### src/rtl/core_ctrl_pkg.sv
// Shared encodings for the multicycle RV32I control path: FSM states, opcodes, ALU op and operand-B codes.
// Decode helper maps an opcode to the first state after DECODE; no timing or handshake here.
package core_ctrl_pkg;

    typedef enum logic [3:0] {
        ST_RESET    = 4'd0,
        ST_FETCH    = 4'd1,
        ST_DECODE   = 4'd2,
        ST_MEM_ADDR = 4'd3,
        ST_MEM_RD   = 4'd4,
        ST_MEM_WB   = 4'd5,
        ST_MEM_WR   = 4'd6,
        ST_EXEC_R   = 4'd7,
        ST_EXEC_I   = 4'd8,
        ST_ALU_WB   = 4'd9,
        ST_BRANCH   = 4'd10,
        ST_HALT     = 4'd11
    } state_t;

    localparam logic [6:0] OP_R      = 7'b0110011;
    localparam logic [6:0] OP_I      = 7'b0010011;
    localparam logic [6:0] OP_LOAD   = 7'b0000011;
    localparam logic [6:0] OP_STORE  = 7'b0100011;
    localparam logic [6:0] OP_BRANCH = 7'b1100011;

    localparam logic [1:0] ALU_ADD    = 2'b00;
    localparam logic [1:0] ALU_SUB    = 2'b01;
    localparam logic [1:0] ALU_FUNC_R = 2'b10;
    localparam logic [1:0] ALU_FUNC_I = 2'b11;

    localparam logic [1:0] SRCB_RS2     = 2'b00;
    localparam logic [1:0] SRCB_FOUR    = 2'b01;
    localparam logic [1:0] SRCB_IMM     = 2'b10;
    localparam logic [1:0] SRCB_IMM_SH1 = 2'b11;

    function automatic state_t decode_next(input logic [6:0] opcode);
        case (opcode)
            OP_R:               return ST_EXEC_R;
            OP_I:               return ST_EXEC_I;
            OP_LOAD, OP_STORE:  return ST_MEM_ADDR;
            OP_BRANCH:          return ST_BRANCH;
            default:            return ST_HALT;
        endcase
    endfunction

endpackage

### src/rtl/multicycle_ctrl.sv
// Multicycle RV32I control FSM: 3-5 cycles per instruction (beq/R,I,sw/lw) plus one per memory wait cycle.
// Memory backpressure: mem_req_o and address/we controls hold steady until mem_ready_i; ready without a request is ignored.
module multicycle_ctrl
    import core_ctrl_pkg::*;
(
    input  logic        clk_i,
    input  logic        rst_i,
    input  logic [6:0]  opcode_i,
    input  logic        zero_i,
    input  logic        mem_ready_i,
    output logic        mem_req_o,
    output logic        mem_we_o,
    output logic        iord_o,
    output logic        ir_write_o,
    output logic        pc_write_o,
    output logic        pc_src_o,
    output logic        reg_write_o,
    output logic        mem_to_reg_o,
    output logic        alu_src_a_o,
    output logic [1:0]  alu_src_b_o,
    output logic [1:0]  alu_op_o,
    output logic        illegal_o,
    output logic [3:0]  state_o,
    output logic [31:0] instret_o
);

    state_t      r_state;
    state_t      w_next;
    logic [31:0] r_instret;
    logic        w_retire;

    always_ff @(posedge clk_i) begin
        if (rst_i) begin
            r_state   <= ST_RESET;
            r_instret <= '0;
        end else begin
            r_state <= w_next;
            if (w_retire) begin
                r_instret <= r_instret + 32'd1;
            end
        end
    end

    always_comb begin
        w_next       = r_state;
        w_retire     = 1'b0;
        mem_req_o    = 1'b0;
        mem_we_o     = 1'b0;
        iord_o       = 1'b0;
        ir_write_o   = 1'b0;
        pc_write_o   = 1'b0;
        pc_src_o     = 1'b0;
        reg_write_o  = 1'b0;
        mem_to_reg_o = 1'b0;
        alu_src_a_o  = 1'b0;
        alu_src_b_o  = SRCB_RS2;
        alu_op_o     = ALU_ADD;
        illegal_o    = 1'b0;

        case (r_state)
            ST_RESET: begin
                w_next = ST_FETCH;
            end
            ST_FETCH: begin
                mem_req_o   = 1'b1;
                alu_src_b_o = SRCB_FOUR;
                // IR load and PC+4 commit in the same cycle the memory completes
                ir_write_o  = mem_ready_i;
                pc_write_o  = mem_ready_i;
                if (mem_ready_i) begin
                    w_next = ST_DECODE;
                end
            end
            ST_DECODE: begin
                alu_src_b_o = SRCB_IMM_SH1;
                w_next      = decode_next(opcode_i);
            end
            ST_MEM_ADDR: begin
                alu_src_a_o = 1'b1;
                alu_src_b_o = SRCB_IMM;
                if (opcode_i == OP_LOAD) begin
                    w_next = ST_MEM_RD;
                end else if (opcode_i == OP_STORE) begin
                    w_next = ST_MEM_WR;
                end else begin
                    w_next = ST_HALT;
                end
            end
            ST_MEM_RD: begin
                mem_req_o = 1'b1;
                iord_o    = 1'b1;
                if (mem_ready_i) begin
                    w_next = ST_MEM_WB;
                end
            end
            ST_MEM_WB: begin
                reg_write_o  = 1'b1;
                mem_to_reg_o = 1'b1;
                w_retire     = 1'b1;
                w_next       = ST_FETCH;
            end
            ST_MEM_WR: begin
                mem_req_o = 1'b1;
                mem_we_o  = 1'b1;
                iord_o    = 1'b1;
                if (mem_ready_i) begin
                    w_retire = 1'b1;
                    w_next   = ST_FETCH;
                end
            end
            ST_EXEC_R: begin
                alu_src_a_o = 1'b1;
                alu_src_b_o = SRCB_RS2;
                alu_op_o    = ALU_FUNC_R;
                w_next      = ST_ALU_WB;
            end
            ST_EXEC_I: begin
                alu_src_a_o = 1'b1;
                alu_src_b_o = SRCB_IMM;
                alu_op_o    = ALU_FUNC_I;
                w_next      = ST_ALU_WB;
            end
            ST_ALU_WB: begin
                reg_write_o = 1'b1;
                w_retire    = 1'b1;
                w_next      = ST_FETCH;
            end
            ST_BRANCH: begin
                alu_src_a_o = 1'b1;
                alu_src_b_o = SRCB_RS2;
                alu_op_o    = ALU_SUB;
                pc_src_o    = 1'b1;
                pc_write_o  = zero_i;
                w_retire    = 1'b1;
                w_next      = ST_FETCH;
            end
            ST_HALT: begin
                illegal_o = 1'b1;
            end
            default: begin
                w_next = ST_RESET;
            end
        endcase
    end

    assign state_o   = r_state;
    assign instret_o = r_instret;

endmodule
### config.mk
export PLATFORM = asap7
export DESIGN_NAME = multicycle_ctrl
export DESIGN_NICKNAME = d
export VERILOG_FILES = /design/src/rtl/core_ctrl_pkg.sv /design/src/rtl/multicycle_ctrl.sv
export SDC_FILE = /design/constraint.sdc
export NUM_CORES = 1
export LEC_CHECK = 0
export BUFFER_PORTS_ARGS = -buffer_cell BUFx3_ASAP7_75t_R
export CORE_ASPECT_RATIO = 1.25
export CORE_MARGIN = 1
export CORE_UTILIZATION = 50
export CORNER = TC
export CTS_CLUSTER_DIAMETER = 10
export DETAILED_ROUTE_END_ITERATION = 8
export PLACE_DENSITY = 0.75
export SYNTH_ARGS = -nofsm -noshare
export SYNTH_HDL_FRONTEND = slang
export SYNTH_SLANG_ARGS = --single-unit
### constraint.sdc
# times in ps, capacitances in fF
create_clock -name clk_i -period 470 [get_ports clk_i]
set_input_delay 94 -clock clk_i [delete_from_list [all_inputs] [get_ports clk_i]]
set_output_delay 94 -clock clk_i [all_outputs]
set_load 2 [all_outputs]
### asap7_excerpts/config.mk
# From asap7/config.mk (excerpt)
# A value set with ?= is a default, which the design's own settings replace.
export DONT_USE_CELLS          = *x1p*_ASAP7* *xp*_ASAP7*
export DONT_USE_CELLS          += SDF* ICG*
export IO_PLACER_H             ?= M4
export IO_PLACER_V             ?= M5
export PLACE_DENSITY ?= 0.60
export MIN_ROUTING_LAYER       ?= M2
export MIN_CLK_ROUTING_LAYER   ?= M4
export MAX_ROUTING_LAYER       ?= M7
### asap7_excerpts/tech.lef
# From asap7/lef/asap7_tech_1x_201209.lef (excerpt)
LAYER M2
  TYPE ROUTING ;
  DIRECTION HORIZONTAL ;
  WIDTH 0.018 ;
  PITCH 0.045 0.036 ;
END M2
LAYER M3
  TYPE ROUTING ;
  DIRECTION VERTICAL ;
  PITCH 0.036 ;
  WIDTH 0.018 ;
END M3
LAYER M4
  TYPE ROUTING ;
  DIRECTION HORIZONTAL ;
  PITCH 0.048 ;
  WIDTH 0.024 ;
END M4
LAYER M5
  TYPE ROUTING ;
  DIRECTION VERTICAL ;
  PITCH 0.048 ;
  WIDTH 0.024 ;
END M5
LAYER M6
  TYPE ROUTING ;
  DIRECTION HORIZONTAL ;
  PITCH 0.064 ;
  WIDTH 0.032 ;
END M6
LAYER M7
  TYPE ROUTING ;
  DIRECTION VERTICAL ;
  PITCH 0.064 ;
  WIDTH 0.032 ;
  TYPE ROUTING ;
  DIRECTION VERTICAL ;
END M7
# From asap7/lef/asap7sc7p5t_28_R_1x_220121a.lef (excerpt)
SITE asap7sc7p5t
  CLASS CORE ;
  SIZE 0.054 BY 0.270 ;
END asap7sc7p5t
### asap7_excerpts/setRC.tcl
# From asap7/setRC.tcl (excerpt)
# Resistance in kohm and capacitance in fF, per um of wire. Final timing uses extracted values instead.
set_layer_rc -layer M2 -resistance 4.62311E-02 -capacitance 1.84542E-01
set_layer_rc -layer M3 -resistance 3.63251E-02 -capacitance 1.53955E-01
set_layer_rc -layer M4 -resistance 2.03083E-02 -capacitance 1.89434E-01
set_layer_rc -layer M5 -resistance 1.93005E-02 -capacitance 1.71593E-01
set_layer_rc -layer M6 -resistance 1.18619E-02 -capacitance 1.76146E-01
set_layer_rc -layer M7 -resistance 1.25311E-02 -capacitance 1.47030E-01
set_wire_rc -signal -resistance 3.23151E-02 -capacitance 1.73323E-01
set_wire_rc -clock -resistance 5.13971E-02 -capacitance 1.44549E-01
### asap7_excerpts/cells.lib
/* Excerpt of the cell library that the flow read, with its values unchanged. It holds, for a
   selection of cell families, the type with the most total area after synthesis (run 1). Some cells
   of the worst setup path after synthesis (run 1) are included. Delay tables are given for some
   arcs of that path, cut to the rows and columns near its slews and loads. Units and nominal
   conditions, the same in each file, are given once. Everything else is left out. */
/* asap7/lib/NLDM/asap7sc7p5t_INVBUF_RVT_TT_nldm_220122.lib.gz */
library (asap7sc7p5t_INVBUF_RVT_TT_nldm_211120) {
  delay_model : table_lookup;
  capacitive_load_unit (1,ff);
  leakage_power_unit : "1pW";
  time_unit : "1ps";
  voltage_unit : "1V";
  nom_temperature : 25;
  nom_voltage : 0.7;
  operating_conditions (PVT_0P7V_25C) {
    process : 1;
    temperature : 25;
    voltage : 0.7;
  }
  lu_table_template (delay_template_7x7_x1) {
    variable_1 : input_net_transition;
    variable_2 : total_output_net_capacitance;
  }
  cell (BUFx6f_ASAP7_75t_R) {
    area : 0.1458;
    pin (Y) {
      direction : output;
      function : "A";
      max_capacitance : 184.32;
      timing () {
        related_pin : "A";
        timing_sense : positive_unate;
        timing_type : combinational;
        cell_fall (delay_template_7x7_x1) {
          index_1 ("5, 10, 20");
          index_2 ("5.76, 11.52, 23.04");
          values ( \
            "18.1043, 21.8641, 28.5753", \
            "19.9362, 23.7036, 30.4251", \
            "23.4789, 27.2467, 33.9522" \
          );
        }
      }
    }
    pin (A) {
      direction : input;
      capacitance : 1.20287;
      rise_capacitance : 1.20169;
      fall_capacitance : 1.20287;
    }
  }
}
/* asap7/lib/NLDM/asap7sc7p5t_OA_RVT_TT_nldm_211120.lib.gz */
library (asap7sc7p5t_OA_RVT_TT_nldm_211120) {
  lu_table_template (delay_template_7x7_x1) {
    variable_1 : input_net_transition;
    variable_2 : total_output_net_capacitance;
  }
  cell (OA21x2_ASAP7_75t_R) {
    area : 0.10206;
    leakage_power () {
      value : 177.822;
    }
    pin (Y) {
      direction : output;
      function : "(A1 * B) + (A2 * B)";
      max_capacitance : 92.16;
    }
    pin (A1) {
      direction : input;
      capacitance : 0.554684;
      rise_capacitance : 0.547145;
      fall_capacitance : 0.554684;
    }
    pin (A2) {
      direction : input;
      capacitance : 0.584891;
      rise_capacitance : 0.583924;
      fall_capacitance : 0.584891;
    }
    pin (B) {
      direction : input;
      capacitance : 0.572654;
      rise_capacitance : 0.572654;
      fall_capacitance : 0.565111;
    }
  }
  cell (OAI21x1_ASAP7_75t_R) {
    area : 0.11664;
    pin (Y) {
      direction : output;
      function : "(!A1 * !A2) + (!B)";
      max_capacitance : 46.08;
      timing () {
        related_pin : "A2";
        timing_sense : negative_unate;
        timing_type : combinational;
        cell_rise (delay_template_7x7_x1) {
          index_1 ("20, 40");
          index_2 ("0.72, 1.44");
          values ( \
            "14.1583, 17.2087", \
            "17.7709, 21.4119" \
          );
        }
      }
    }
    pin (A1) {
      direction : input;
      capacitance : 1.1124;
      rise_capacitance : 1.1124;
      fall_capacitance : 1.09705;
    }
    pin (A2) {
      direction : input;
      capacitance : 0.952497;
      rise_capacitance : 0.952497;
      fall_capacitance : 0.952422;
    }
    pin (B) {
      direction : input;
      capacitance : 1.25069;
      rise_capacitance : 1.24855;
      fall_capacitance : 1.25069;
    }
  }
}
/* asap7/lib/NLDM/asap7sc7p5t_SEQ_RVT_TT_nldm_220123.lib */
library (asap7sc7p5t_SEQ_RVT_TT_nldm_220123) {
  lu_table_template (delay_template_7x7) {
    variable_1 : input_net_transition;
    variable_2 : total_output_net_capacitance;
  }
  cell (DFFHQNx1_ASAP7_75t_R) {
    area : 0.2916;
    leakage_power () {
      value : 229.737;
    }
    pin (QN) {
      direction : output;
      function : "IQN";
      max_capacitance : 46.08;
      timing () {
        related_pin : "CLK";
        timing_sense : non_unate;
        timing_type : rising_edge;
        cell_fall (delay_template_7x7) {
          index_1 ("5, 10");
          index_2 ("1.44, 2.88, 5.76, 11.52");
          values ( \
            "50.6291, 58.9449, 71.3712, 92.0028", \
            "52.3665, 60.6831, 73.1098, 93.7363" \
          );
        }
      }
    }
    pin (CLK) {
      direction : input;
      capacitance : 0.474736;
      rise_capacitance : 0.474467;
      fall_capacitance : 0.474736;
    }
    pin (D) {
      direction : input;
      capacitance : 0.558822;
      rise_capacitance : 0.558822;
      fall_capacitance : 0.555706;
    }
    ff (IQN,IQNN) {
      clocked_on : "CLK";
      next_state : "!D";
    }
  }
}
/* asap7/lib/NLDM/asap7sc7p5t_SIMPLE_RVT_TT_nldm_211120.lib.gz */
library (asap7sc7p5t_SIMPLE_RVT_TT_nldm_211120) {
  lu_table_template (delay_template_7x7_x1) {
    variable_1 : input_net_transition;
    variable_2 : total_output_net_capacitance;
  }
  cell (AND3x1_ASAP7_75t_R) {
    area : 0.08748;
    leakage_power () {
      value : 100.76;
    }
    pin (Y) {
      direction : output;
      function : "(A * B * C)";
      max_capacitance : 46.08;
    }
    pin (A) {
      direction : input;
      capacitance : 0.589755;
      rise_capacitance : 0.589102;
      fall_capacitance : 0.589755;
    }
    pin (B) {
      direction : input;
      capacitance : 0.553015;
      rise_capacitance : 0.553015;
      fall_capacitance : 0.541101;
    }
    pin (C) {
      direction : input;
      capacitance : 0.55229;
      rise_capacitance : 0.55229;
      fall_capacitance : 0.539277;
    }
  }
  cell (AND3x2_ASAP7_75t_R) {
    area : 0.10206;
    pin (Y) {
      direction : output;
      function : "(A * B * C)";
      max_capacitance : 92.16;
      timing () {
        related_pin : "C";
        timing_sense : positive_unate;
        timing_type : combinational;
        cell_rise (delay_template_7x7_x1) {
          index_1 ("5, 10, 20");
          index_2 ("1.44, 2.88, 5.76");
          values ( \
            "28.4728, 32.6831, 39.7317", \
            "29.4697, 33.7003, 40.7189", \
            "31.2282, 35.4503, 42.4822" \
          );
        }
      }
    }
    pin (A) {
      direction : input;
      capacitance : 0.590458;
      rise_capacitance : 0.589166;
      fall_capacitance : 0.590458;
    }
    pin (B) {
      direction : input;
      capacitance : 0.550805;
      rise_capacitance : 0.550805;
      fall_capacitance : 0.539369;
    }
    pin (C) {
      direction : input;
      capacitance : 0.584114;
      rise_capacitance : 0.584114;
      fall_capacitance : 0.571866;
    }
  }
  cell (OR5x1_ASAP7_75t_R) {
    area : 0.11664;
    pin (Y) {
      direction : output;
      function : "(A) + (B) + (C) + (D) + (E)";
      max_capacitance : 46.08;
      timing () {
        related_pin : "C";
        timing_sense : positive_unate;
        timing_type : combinational;
        cell_fall (delay_template_7x7_x1) {
          index_1 ("40, 80");
          index_2 ("2.88, 5.76, 11.52");
          values ( \
            "61.8386, 73.7033, 94.2386", \
            "68.5777, 80.5696, 101.269" \
          );
        }
      }
    }
    pin (A) {
      direction : input;
      capacitance : 0.516661;
      rise_capacitance : 0.516661;
      fall_capacitance : 0.515297;
    }
    pin (B) {
      direction : input;
      capacitance : 0.469667;
      rise_capacitance : 0.458156;
      fall_capacitance : 0.469667;
    }
    pin (C) {
      direction : input;
      capacitance : 0.468006;
      rise_capacitance : 0.456165;
      fall_capacitance : 0.468006;
    }
    pin (D) {
      direction : input;
      capacitance : 0.468636;
      rise_capacitance : 0.457041;
      fall_capacitance : 0.468636;
    }
    pin (E) {
      direction : input;
      capacitance : 0.505944;
      rise_capacitance : 0.493509;
      fall_capacitance : 0.505944;
    }
  }
}
; Yosys cells after proc, flatten, opt, wreduce, memory -nomap -nowiden
; Index checks and enable logic that the tools add are counted.
[classes]
n_addsub = 1
reduce_logical = 11
bitwise_logic = 1
n_eq_ne = 19
muxes = 21
[op_table]
columns = op, count
row1 = adder 32 x 1 -> 32 bit (second input constant), 1
row2 = one-hot mux 4 bit (8 select lines), 1
row3 = 2-to-1 mux 4 bit, 5
row4 = == test 4 x 3 -> 1 bit (second input constant), 4
row5 = == test 4 bit (second input constant), 4
row6 = one-hot mux 4 bit (4 select lines), 1
row7 = == test 7 x 6 -> 1 bit (second input constant), 2
row8 = one-hot mux 2 bit (3 select lines), 2
row9 = 2-to-1 mux 1 bit, 10
row10 = OR reduction 2 bit, 5
row11 = == test 4 x 2 -> 1 bit (second input constant), 2
row12 = OR reduction 4 bit, 2
row13 = == test 7 x 2 -> 1 bit (second input constant), 1
row14 = == test 7 x 5 -> 1 bit (second input constant), 1
row15 = == test 7 bit (second input constant), 1
row16 = != test 2 bit (second input constant), 3
row17 = OR reduction 3 bit, 2
row18 = == test 4 x 1 -> 1 bit (second input constant), 1
row19 = zero test 4 bit, 1
row20 = one-hot mux 1 bit (2 select lines), 2
row21 = AND reduction 4 bit, 1
row22 = inverter 1 bit, 1
[word_totals]
output_inout_bits = 50
regBits = 36
wordCells = 55
input_bits = 11

; Logic depth before layout (Yosys ltp)
; Gate-level depths: netlist (run 1).
[depth]
word_depth = 4
depth_mapped = 7

; Least setup slack after synthesis (run 1)
; Ideal clock, no wire load.
[synth_path]
kind = flip-flop to flip-flop
start = reg r_instret[13], in the netlist instret_o[13]
end = reg r_instret[31], in the netlist instret_o[31]
arrival_ps = 292.2
stages_incl_launch_ff = 7
n_path_buf = 1
slack_ps = 157.7
synth_period_minus_slack_ps = 312.3
cell_sequence = DFFHQNx1 > OR5x1 > OR4x1 > BUFx6f > OR5x1 > OAI21x1 > AND3x2
[synth_between]
elab_chain_cells = 1
[synth_rtl]
columns = element, line_no
row1 = start: declaration, multicycle_ctrl.sv:29  ; logic [31:0] r_instret;
row2 = start signal: assignment, multicycle_ctrl.sv:39  ; r_instret <= r_instret + 32'd1;
row3 = adder 32 x 1 -> 32 bit, multicycle_ctrl.sv:39
; Every way passes these cells.
; A chain may end at the register's enable or synchronous reset.

; Final worst setup path (run 1)
[layout_path]
start = reg r_state[3], in the netlist state_o[3]
end = out pc_write_o
[layout_between]
elab_chain_cells = 2
[layout_rtl]
columns = element, line_no
row1 = start: declaration, multicycle_ctrl.sv:27  ; state_t r_state;
row2 = start signal: assignment, multicycle_ctrl.sv:37  ; r_state <= w_next;
row3 = == test 4 bit or == test 4 x 1 -> 1 bit (tied branches), multicycle_ctrl.sv:60  ; case (r_state)
row4 = one-hot mux 1 bit (2 select lines) (*), multicycle_ctrl.sv:60
row5 = end: declaration, multicycle_ctrl.sv:15  ; output logic pc_write_o,
; Every way passes the cells marked *; elsewhere a longest branch is shown, timed or not.

; Use of the excerpt's cells after synthesis (run 1)
[synth_cell_usage]
columns = cell_type, count, area_um2
row1 = DFFHQNx1, 36, 10.498
row2 = OA21x2, 25, 2.552
row3 = AND3x1, 26, 2.274
row4 = OAI21x1, 10, 1.166
row5 = OR5x1, 8, 0.933
row6 = BUFx6f, 2, 0.292
row7 = AND3x2, 1, 0.102
row8 = other types (22), 205, 19.158
row9 = total, 313, 36.975

; Slew, load and delay along the worst setup path after synthesis (run 1)
; Ideal clock, no wire load.
[synth_launch]
kind = flip-flop to flip-flop
launch_clk_at_ps = 0.0
[synth_arcs]
columns = cell_type, arc, edge_in_out, in_slew_ps, fanout, load_cap_fF, arc_delay_ps, out_arrival_ps
row1 = DFFHQNx1, CLK -> QN, rise -> fall, 0.0, 6, 4.03, 62.2, 62.2
row2 = OR5x1, C -> Y, fall -> fall, 42.2, 8, 4.22, 67.7, 129.9
row3 = OR4x1, C -> Y, fall -> fall, 40.4, 1, 1.20, 45.7, 175.6
row4 = BUFx6f, A -> Y, fall -> fall, 17.7, 9, 6.20, 22.9, 198.5
row5 = OR5x1, D -> Y, fall -> fall, 11.8, 2, 1.51, 51.1, 249.6
row6 = OAI21x1, A2 -> Y, fall -> rise, 22.1, 1, 0.58, 14.0, 263.6
row7 = AND3x2, C -> Y, rise -> rise, 19.7, 1, 0.56, 28.6, 292.2
[synth_path_end]
arrival_ps = 292.2
required_time_ps = 449.8
slack_ps = 157.7

==> impl_metrics.ini, run 1 <==
[timing]
finalHoldViolCount = 0
drv_slew = 0
setup_viol = 0
worst_pin_slew_ps = 207
fmaxAchievable_mhz = 2470
timing.final.crit_period_ps = 405
period_share = 0.862
whs_ps = 53.5
grt_setup_unrepaired = no
relSlewSlack = 0.352
tns_ps = 0
final.setup_skew_ps = 5.60

[cells_and_area]
fin_cells = 431
drive_gt1_frac = 0.399
area_delta_synth_final_pct = 17.3
final_common_cell = BUFx3
finish.utilization = 0.603
nets = 371
most-common-layout-cells = BUFx3, INVx1, DFFHQNx1
final_area_um2 = 43.4
diodes = 0

[power]
internal-power_mw = 0.185
peakVddDrop_v = 0.00169
power_density_nw_per_um2 = 6780
p_comb_frac = 0.430
leakagePower_nw = 42.4
switching_share = 0.370
seqPwrFrac = 0.387
clkPwrFrac = 0.183
p_switching_mw = 0.109

[floorplanning]
core_um2 = 72.0
start_util = 0.514
die_w_um = 9.69
die-area_um2 = 113
die_h_um = 11.6
rows = 35
io_pins = 61

[clock_tree]
ctsResizeCount = 0
root_buffer = BUFx2
clock-sinks = 36
numCtsBuffers = 5
path_clk_slew_ps = 33
clk_path_buf_depth = 2
ctsHoldBuffers = 0
tritoncts = built
cts_setup_buffers = 0
worstSkewPairLatency_ps = 53
ctsHtreeMaxLevel = 2

[placed_design]
dp.cells = 423
globalplace.congestion = 0.564
post_dp_cell_area_um2 = 42.6
io_buffers = 60
dp_hpwl_um = 557

[global_route]
grt_pass1_vias = 2762
gr-usage-all-layers = 0.0800
grt_pass1_wl_um = 1230
grt_max_degree = 32
gr-total-overflow = 0

[synthesis]
synth_cells = 313
synthXorXnorAreaFrac = 0.0217
netlist_area_um2 = 37.0
synth_nets = 324
synth_adder_area_share = 0
synth_compound_area_frac = 0.257
synth_cell_types = 29
ys_warn_count = 1
yosysSeqAreaShare = 0.284
avgSynthCellArea_um2 = 0.118
synth_comb_area_leader = simple AND/OR/NAND/NOR gates
synthSimpleGateAreaFrac = 0.332
synth_seq_cells = 36

[hold_path]
hold_class = input port to register

[detailed_routing]
first_iter_violations = 39
vias = 3052
drt_wl_total_um = 745
wl_per_cell_um = 1.73
ant_nets = 0
drc = 0
dr.pass1.iters = 3
vias_per_cell = 7.08

[setup_path]
ff2ff_setup_slack_ps = 98
worst_setup_path_end_kind = output pin
crit_type = register to output pin
start_kind = register
arrival_ps = 311
cp_max_fo = 15
crit_required_ps = 376

[run_status]
status = completed

[job]
max_cap_viol_count = 0
## metal layers
layer / up-vias / global-route usage / share of wire / wire (um)
M4: 28 / 0.0313 / 0.090 / 67
M7: - / 0 / 0 / 0
M3: 185 / 0.170 / 0.50 / 376
M1: 1208 / - / - / -
M5: 0 / 0.0208 / 0.030 / 22
M2: 1631 / 0.165 / 0.37 / 279
M6: 0 / 0 / 0 / 0
## power by group through the flow
stage / logic, mW / registers, mW / clock network [mW]
finish: 0.126 / 0.114 / 0.0538
global route: 0.132 / 0.115 / 0.0572
CTS: 0.127 / 0.114 / 0.0541
detailed placement: 0.126 / 0.118 / 0
global placement: 0.126 / 0.118 / 0
floorplan: 0.105 / 0.108 / 0
## kinds of logic after synthesis
group           Yosys count
compound gates           73
xor+xnor                  5
buf+inv                  70
flops                    36
simple gates            129
## cell type report
type	count	area, um2
multi-input combinational	207	22.6
timing repair buffer	62	5.42
fill	419	28.6
sequential	36	10.5
tap	70	2.04
clock buffer	7	0.642
inverter	48	2.10
clock inverter	1	0.0729
## per-stage QoR
step                      setup WS (ps)  power [mW]
after floorplan                     158       0.214
final                              65.0       0.294
after detailed placement            105       0.245
after global placement              108       0.245
after CTS                          65.0       0.295
after global routing               49.6       0.304
## critical path, cell delays in order (launching register included)
cell and delay, ps:
DFFHQNx1 97, INVx1 55, AND3x1 43, AND2x2 26, AO21x1 19, BUFx3 19
## cell usage after synthesis (all sizes together)
cell type,n,area share
AOI221,1,0.0055
INV,48,0.057
AND4,13,0.036
OAI21,10,0.032
NAND2,8,0.019
OR3,12,0.028
AO31,4,0.025
NOR2,17,0.040
AND5,5,0.016
OR5,8,0.025
AO32,2,0.0063
NOR3,2,0.0087
OR2,11,0.026
AO21,8,0.019
XNOR2,4,0.017
AOI21,2,0.0063
OA21,25,0.069
DFFHQN,36,0.28
OR4,18,0.050
BUF,22,0.049
AND3,27,0.064
XOR2,1,0.0043
AND2,8,0.019
OA31,10,0.059
AO22,1,0.0035
OA211,10,0.032
## final timing paths
check,startpoint,endpoint,depth (start not counted)
setup / recovery,state_o[3],pc_write_o,5
hold reg to reg,instret_o[31],instret_o[31],2
setup reg to reg,instret_o[4],instret_o[25],5
hold / removal,rst_i,instret_o[15],2
## state kept, by name, summed over array words and instances (netlist names)
register	cells
instret_o	32
state_o	4
Note: power is estimated with default switching activity, not from simulation.
==> inputs of run 2 (changes only) <==
- CORE_UTILIZATION: 50 -> 60
- PLACE_DENSITY: 0.75 -> 0.87
==> run 2 against run 1 <==
Utilization up 11 points. Global-route usage up 1.6 points. Sequential share of layout area up 0.30 points. Worst hold slack better by 1.7 ps. First-iteration DRC count up 120%. Count of clock-buffer cells in the layout down 2. Final cell count down 2.1%. Combinational power about the same. Fmax about the same. Critical path type unchanged. Critical endpoint unchanged.
==> impl_metrics.ini, run 2 (synthesis results as in run 1) <==
[timing]
tns_ps = 0
setup_viol = 0
grt_setup_unrepaired = no
finalHoldViolCount = 0
final.setup_skew_ps = 4.62
fmaxAchievable_mhz = 2470
relSlewSlack = 0.342
drv_slew = 0
whs_ps = 55.2
period_share = 0.861
timing.final.crit_period_ps = 405
worst_pin_slew_ps = 211

[clock_tree]
clk_path_buf_depth = 2
ctsHoldBuffers = 0
path_clk_slew_ps = 30
tritoncts = built
ctsHtreeMaxLevel = 2
worstSkewPairLatency_ps = 51
numCtsBuffers = 5
cts_setup_buffers = 0
root_buffer = BUFx2
ctsResizeCount = 0
clock-sinks = 36

[placed_design]
globalplace.congestion = 0.571
io_buffers = 60
dp_hpwl_um = 564
dp.cells = 417

[setup_path]
start_kind = register
arrival_ps = 311
cp_num_buf_inv = 2
crit_type = register to output pin
cp_max_fo = 15
worst_setup_path_end_kind = output pin
max_stage_delay_ps = 97
crit_family = flip-flops
crit_chain = INVx1 > AND3x1 > AND2x2 > AO21x1 > BUFx3
crit_required_ps = 376
critPathSlowestCell = DFFHQNx1

[detailed_routing]
wl_m4_um = 78
vias = 3072
dr_wl_m3_um = 387
dr.pass1.iters = 4
drc = 0
routedLengthm2_um = 248
ant_nets = 0
first_iter_violations = 86
drt_wl_total_um = 747
vias_per_cell = 7.28
wl_per_cell_um = 1.77

[cells_and_area]
fin_cells = 422
area_delta_synth_final_pct = 15.9
nets = 371
drive_gt1_frac = 0.394
finish.utilization = 0.712
largest_register_ffs = 32
seq_area_um2 = 10.5
num-fill-cells = 334
diodes = 0
multiInputGateArea_um2 = 22.6
most-common-layout-cells = BUFx3, INVx1, DFFHQNx1
final_common_cell = BUFx3

[floorplanning]
start_util = 0.614
rows = 32
io_pins = 61
core_um2 = 60.2
die_h_um = 10.8
die_w_um = 9.02
die-area_um2 = 97.2

[global_route]
gr-total-overflow = 0
grt_pass1_wl_um = 1230
grt_max_degree = 32
grt_pass1_vias = 2924
gr-usage-all-layers = 0.0963

[hold_path]
hold_class = input port to register

[run_status]
status = completed

[job]
max_cap_viol_count = 0

[power]
leakagePower_nw = 42.0
power_density_nw_per_um2 = 6520
peakVddDrop_v = 0.00205
run 2: cell types whose count changed in the layout (fill, tap and decap cells not counted):
cell	change
BUFx10	-1
BUFx2	-1
INVx3	-1
run 2: metal layers:
layer / share of wire / track usage / vias to the layer above
M1: - / - / 1205
M2: 0.33 / 0.189 / 1620
M3: 0.52 / 0.208 / 201
M4: 0.10 / 0.0356 / 46
M5: 0.044 / 0.0342 / 0
M6: 0 / 0 / 0
M7: 0 / 0 / -
run 2: area by class of cell:
cell class,count,share of cell area
Clock buffer,5,0.00851
Inverter,48,0.0490
Multi-Input combinational cell,207,0.527
Sequential cell,36,0.245
Tap cell,64,0.0436
Timing Repair Buffer,62,0.127
run 2: worst paths after layout:
check,from,end,slack [ps],cells past startpoint
worst max-delay path,state_o[3],pc_write_o,65,5
worst min-delay path,rst_i,instret_o[15],55,2
worst max register to register,instret_o[4],instret_o[22],100,5
worst min register to register,instret_o[3],instret_o[3],70,2
run 2: metrics by stage:
step           total power, mW  worst slack, ps  cell area (um2)
6_report                 0.279             65.1             42.8
3_3_place_gp             0.244              109             42.5
3_5_place_dp             0.244              105             42.5
4_1_cts                  0.279             66.3             42.8
5_1_grt                  0.288             54.7             42.8
2_1_floorplan            0.214              158             37.0
run 2: where the power goes:
part	switching (mW)	internal [mW]	total [mW]
Combinational	0.0655	0.0634	0.129
Clock	0.0270	0.0110	0.0380
Sequential	0.0129	0.0992	0.112
==> inputs of run 3 (changes only) <==
- BUFFER_PORTS_ARGS: -buffer_cell BUFx3_ASAP7_75t_R -> -buffer_cell BUFx2_ASAP7_75t_R
==> run 3 against run 2 <==
Final area decreased by 0.85%. Via count unchanged. Wire length increased by 1.5%. Sequential cell count unchanged. Non-clock buffer count unchanged. Worst hold slack improved by 1.4 ps.
==> impl_metrics.ini, run 3 (synthesis results as in run 1) <==
[cells_and_area]
area_delta_synth_final_pct = 14.9
nets = 371
num-fill-cells = 348
largest_register_ffs = 32
drive_gt1_frac = 0.399
most-common-layout-cells = BUFx2, INVx1, DFFHQNx1
final_area_um2 = 42.5
diodes = 0
final_common_cell = BUFx2

[clock_tree]
worstSkewPairLatency_ps = 54
root_buffer = BUFx2
clk_path_buf_depth = 2
tritoncts = built
cts_setup_buffers = 0
clock-sinks = 36
path_clk_slew_ps = 38
ctsHoldBuffers = 0
numCtsBuffers = 5
ctsResizeCount = 0
ctsHtreeMaxLevel = 2

[detailed_routing]
first_iter_violations = 48
ant_nets = 0
vias_per_cell = 7.23
drt_wl_total_um = 758
routedLengthm2_um = 253
dr.pass1.iters = 3
drc = 0
wl_m4_um = 83
wl_per_cell_um = 1.78
dr_wl_m3_um = 391
vias = 3072

[timing]
fmaxAchievable_mhz = 2450
timing.final.crit_period_ps = 409
finalHoldViolCount = 0
tns_ps = 0
relSlewSlack = 0.349
period_share = 0.870
drv_slew = 0
final.setup_skew_ps = 5.44
worst_pin_slew_ps = 208
grt_setup_unrepaired = no
setup_viol = 0
worst_slack_ps = 61.2

[placed_design]
post_dp_cell_area_um2 = 41.6
globalplace.congestion = 0.569
place_ws_ps = 105
io_buffers = 60
dp_hpwl_um = 571

[setup_path]
cp_max_fo = 15
ff2ff_path_depth = 5
arrival_ps = 315
ff2ff_setup_slack_ps = 92
critPathSlowestCell = DFFHQNx1
r2r_end = instret_o[22]
start_kind = register
crit_required_ps = 376
crit_chain = INVx1 > AND3x1 > AND2x2 > AO21x1 > BUFx2
crit_type = register to output pin
max_stage_delay_ps = 99
r2r-start = instret_o[4]
worst_setup_path_end_kind = output pin

[job]
max_cap_viol_count = 0

[floorplanning]
die_h_um = 10.8
core_um2 = 60.2
io_pins = 61
rows = 32
start_util = 0.614
die-area_um2 = 97.2
die_w_um = 9.02

[hold_path]
hold_path_startpoint = rst_i
min_path_cells = 2
hold_class = input port to register
hold_path_end = instret_o[15]

[power]
power_density_nw_per_um2 = 7010
totalPowerFinal_mw = 0.298
peakVddDrop_v = 0.00171
leakagePower_nw = 39.3

[global_route]
grt_max_degree = 32
grt_pass1_wl_um = 1230
grt_pass1_vias = 2891
gr-total-overflow = 0
gr-usage-all-layers = 0.0966

[run_status]
status = completed
## run 3: metal layers
layer  vias to the layer above  GRT usage  part of all wire
M4                          33     0.0382              0.11
M2                        1620      0.190              0.33
M1                        1208          -                 -
M7                           -          0                 0
M5                           0     0.0310             0.038
M3                         211      0.209              0.52
M6                           0          0                 0
## run 3: worst max-delay path by stage
stage,start,end,slack [ps]
6_report,state_o[3],pc_write_o,61
5_1_grt,state_o[3],pc_write_o,53
4_1_cts,state_o[3],pc_write_o,65
3_5_place_dp,instret_o[4],instret_o[25],105
3_3_place_gp,instret_o[4],instret_o[25],109
2_1_floorplan,instret_o[13],instret_o[31],158
## run 3: metrics by stage
step	instances	hold WS (ps)	util
final	425	56.6	0.706
after global routing	425	54.3	0.706
after CTS	425	55.4	0.706
after detailed placement	417	70.9	0.691
after global placement	417	69.5	0.691
after floorplan	313	67.5	-
## run 3: layout make-up
type	instances	area, um2	area share
clock buffer	7	0.773	0.0182
clock inverter	1	0.102	0.00240
inverter	48	2.10	0.0494
multi-input combinational	207	22.6	0.532
sequential	36	10.5	0.247
tap	64	1.87	0.0439
timing repair buffer	62	4.55	0.107
## run 3: report_power, final
| part | internal [mW] | switching (mW) | leakage [nW] |
|---|---|---|---|
| combinational | 0.0572 | 0.0653 | 30.3 |
| clock | 0.0300 | 0.0332 | 1.08 |
| sequential | 0.0991 | 0.0130 | 7.90 |
## run 3: worst max-delay path, delay by kind of cell (launching register included)
family	cells	cell delay (ps)
AO/OA/AOI/OAI	1	19
buffers and inverters	2	75
flip-flops	1	99
AND/OR/NAND/NOR	2	67
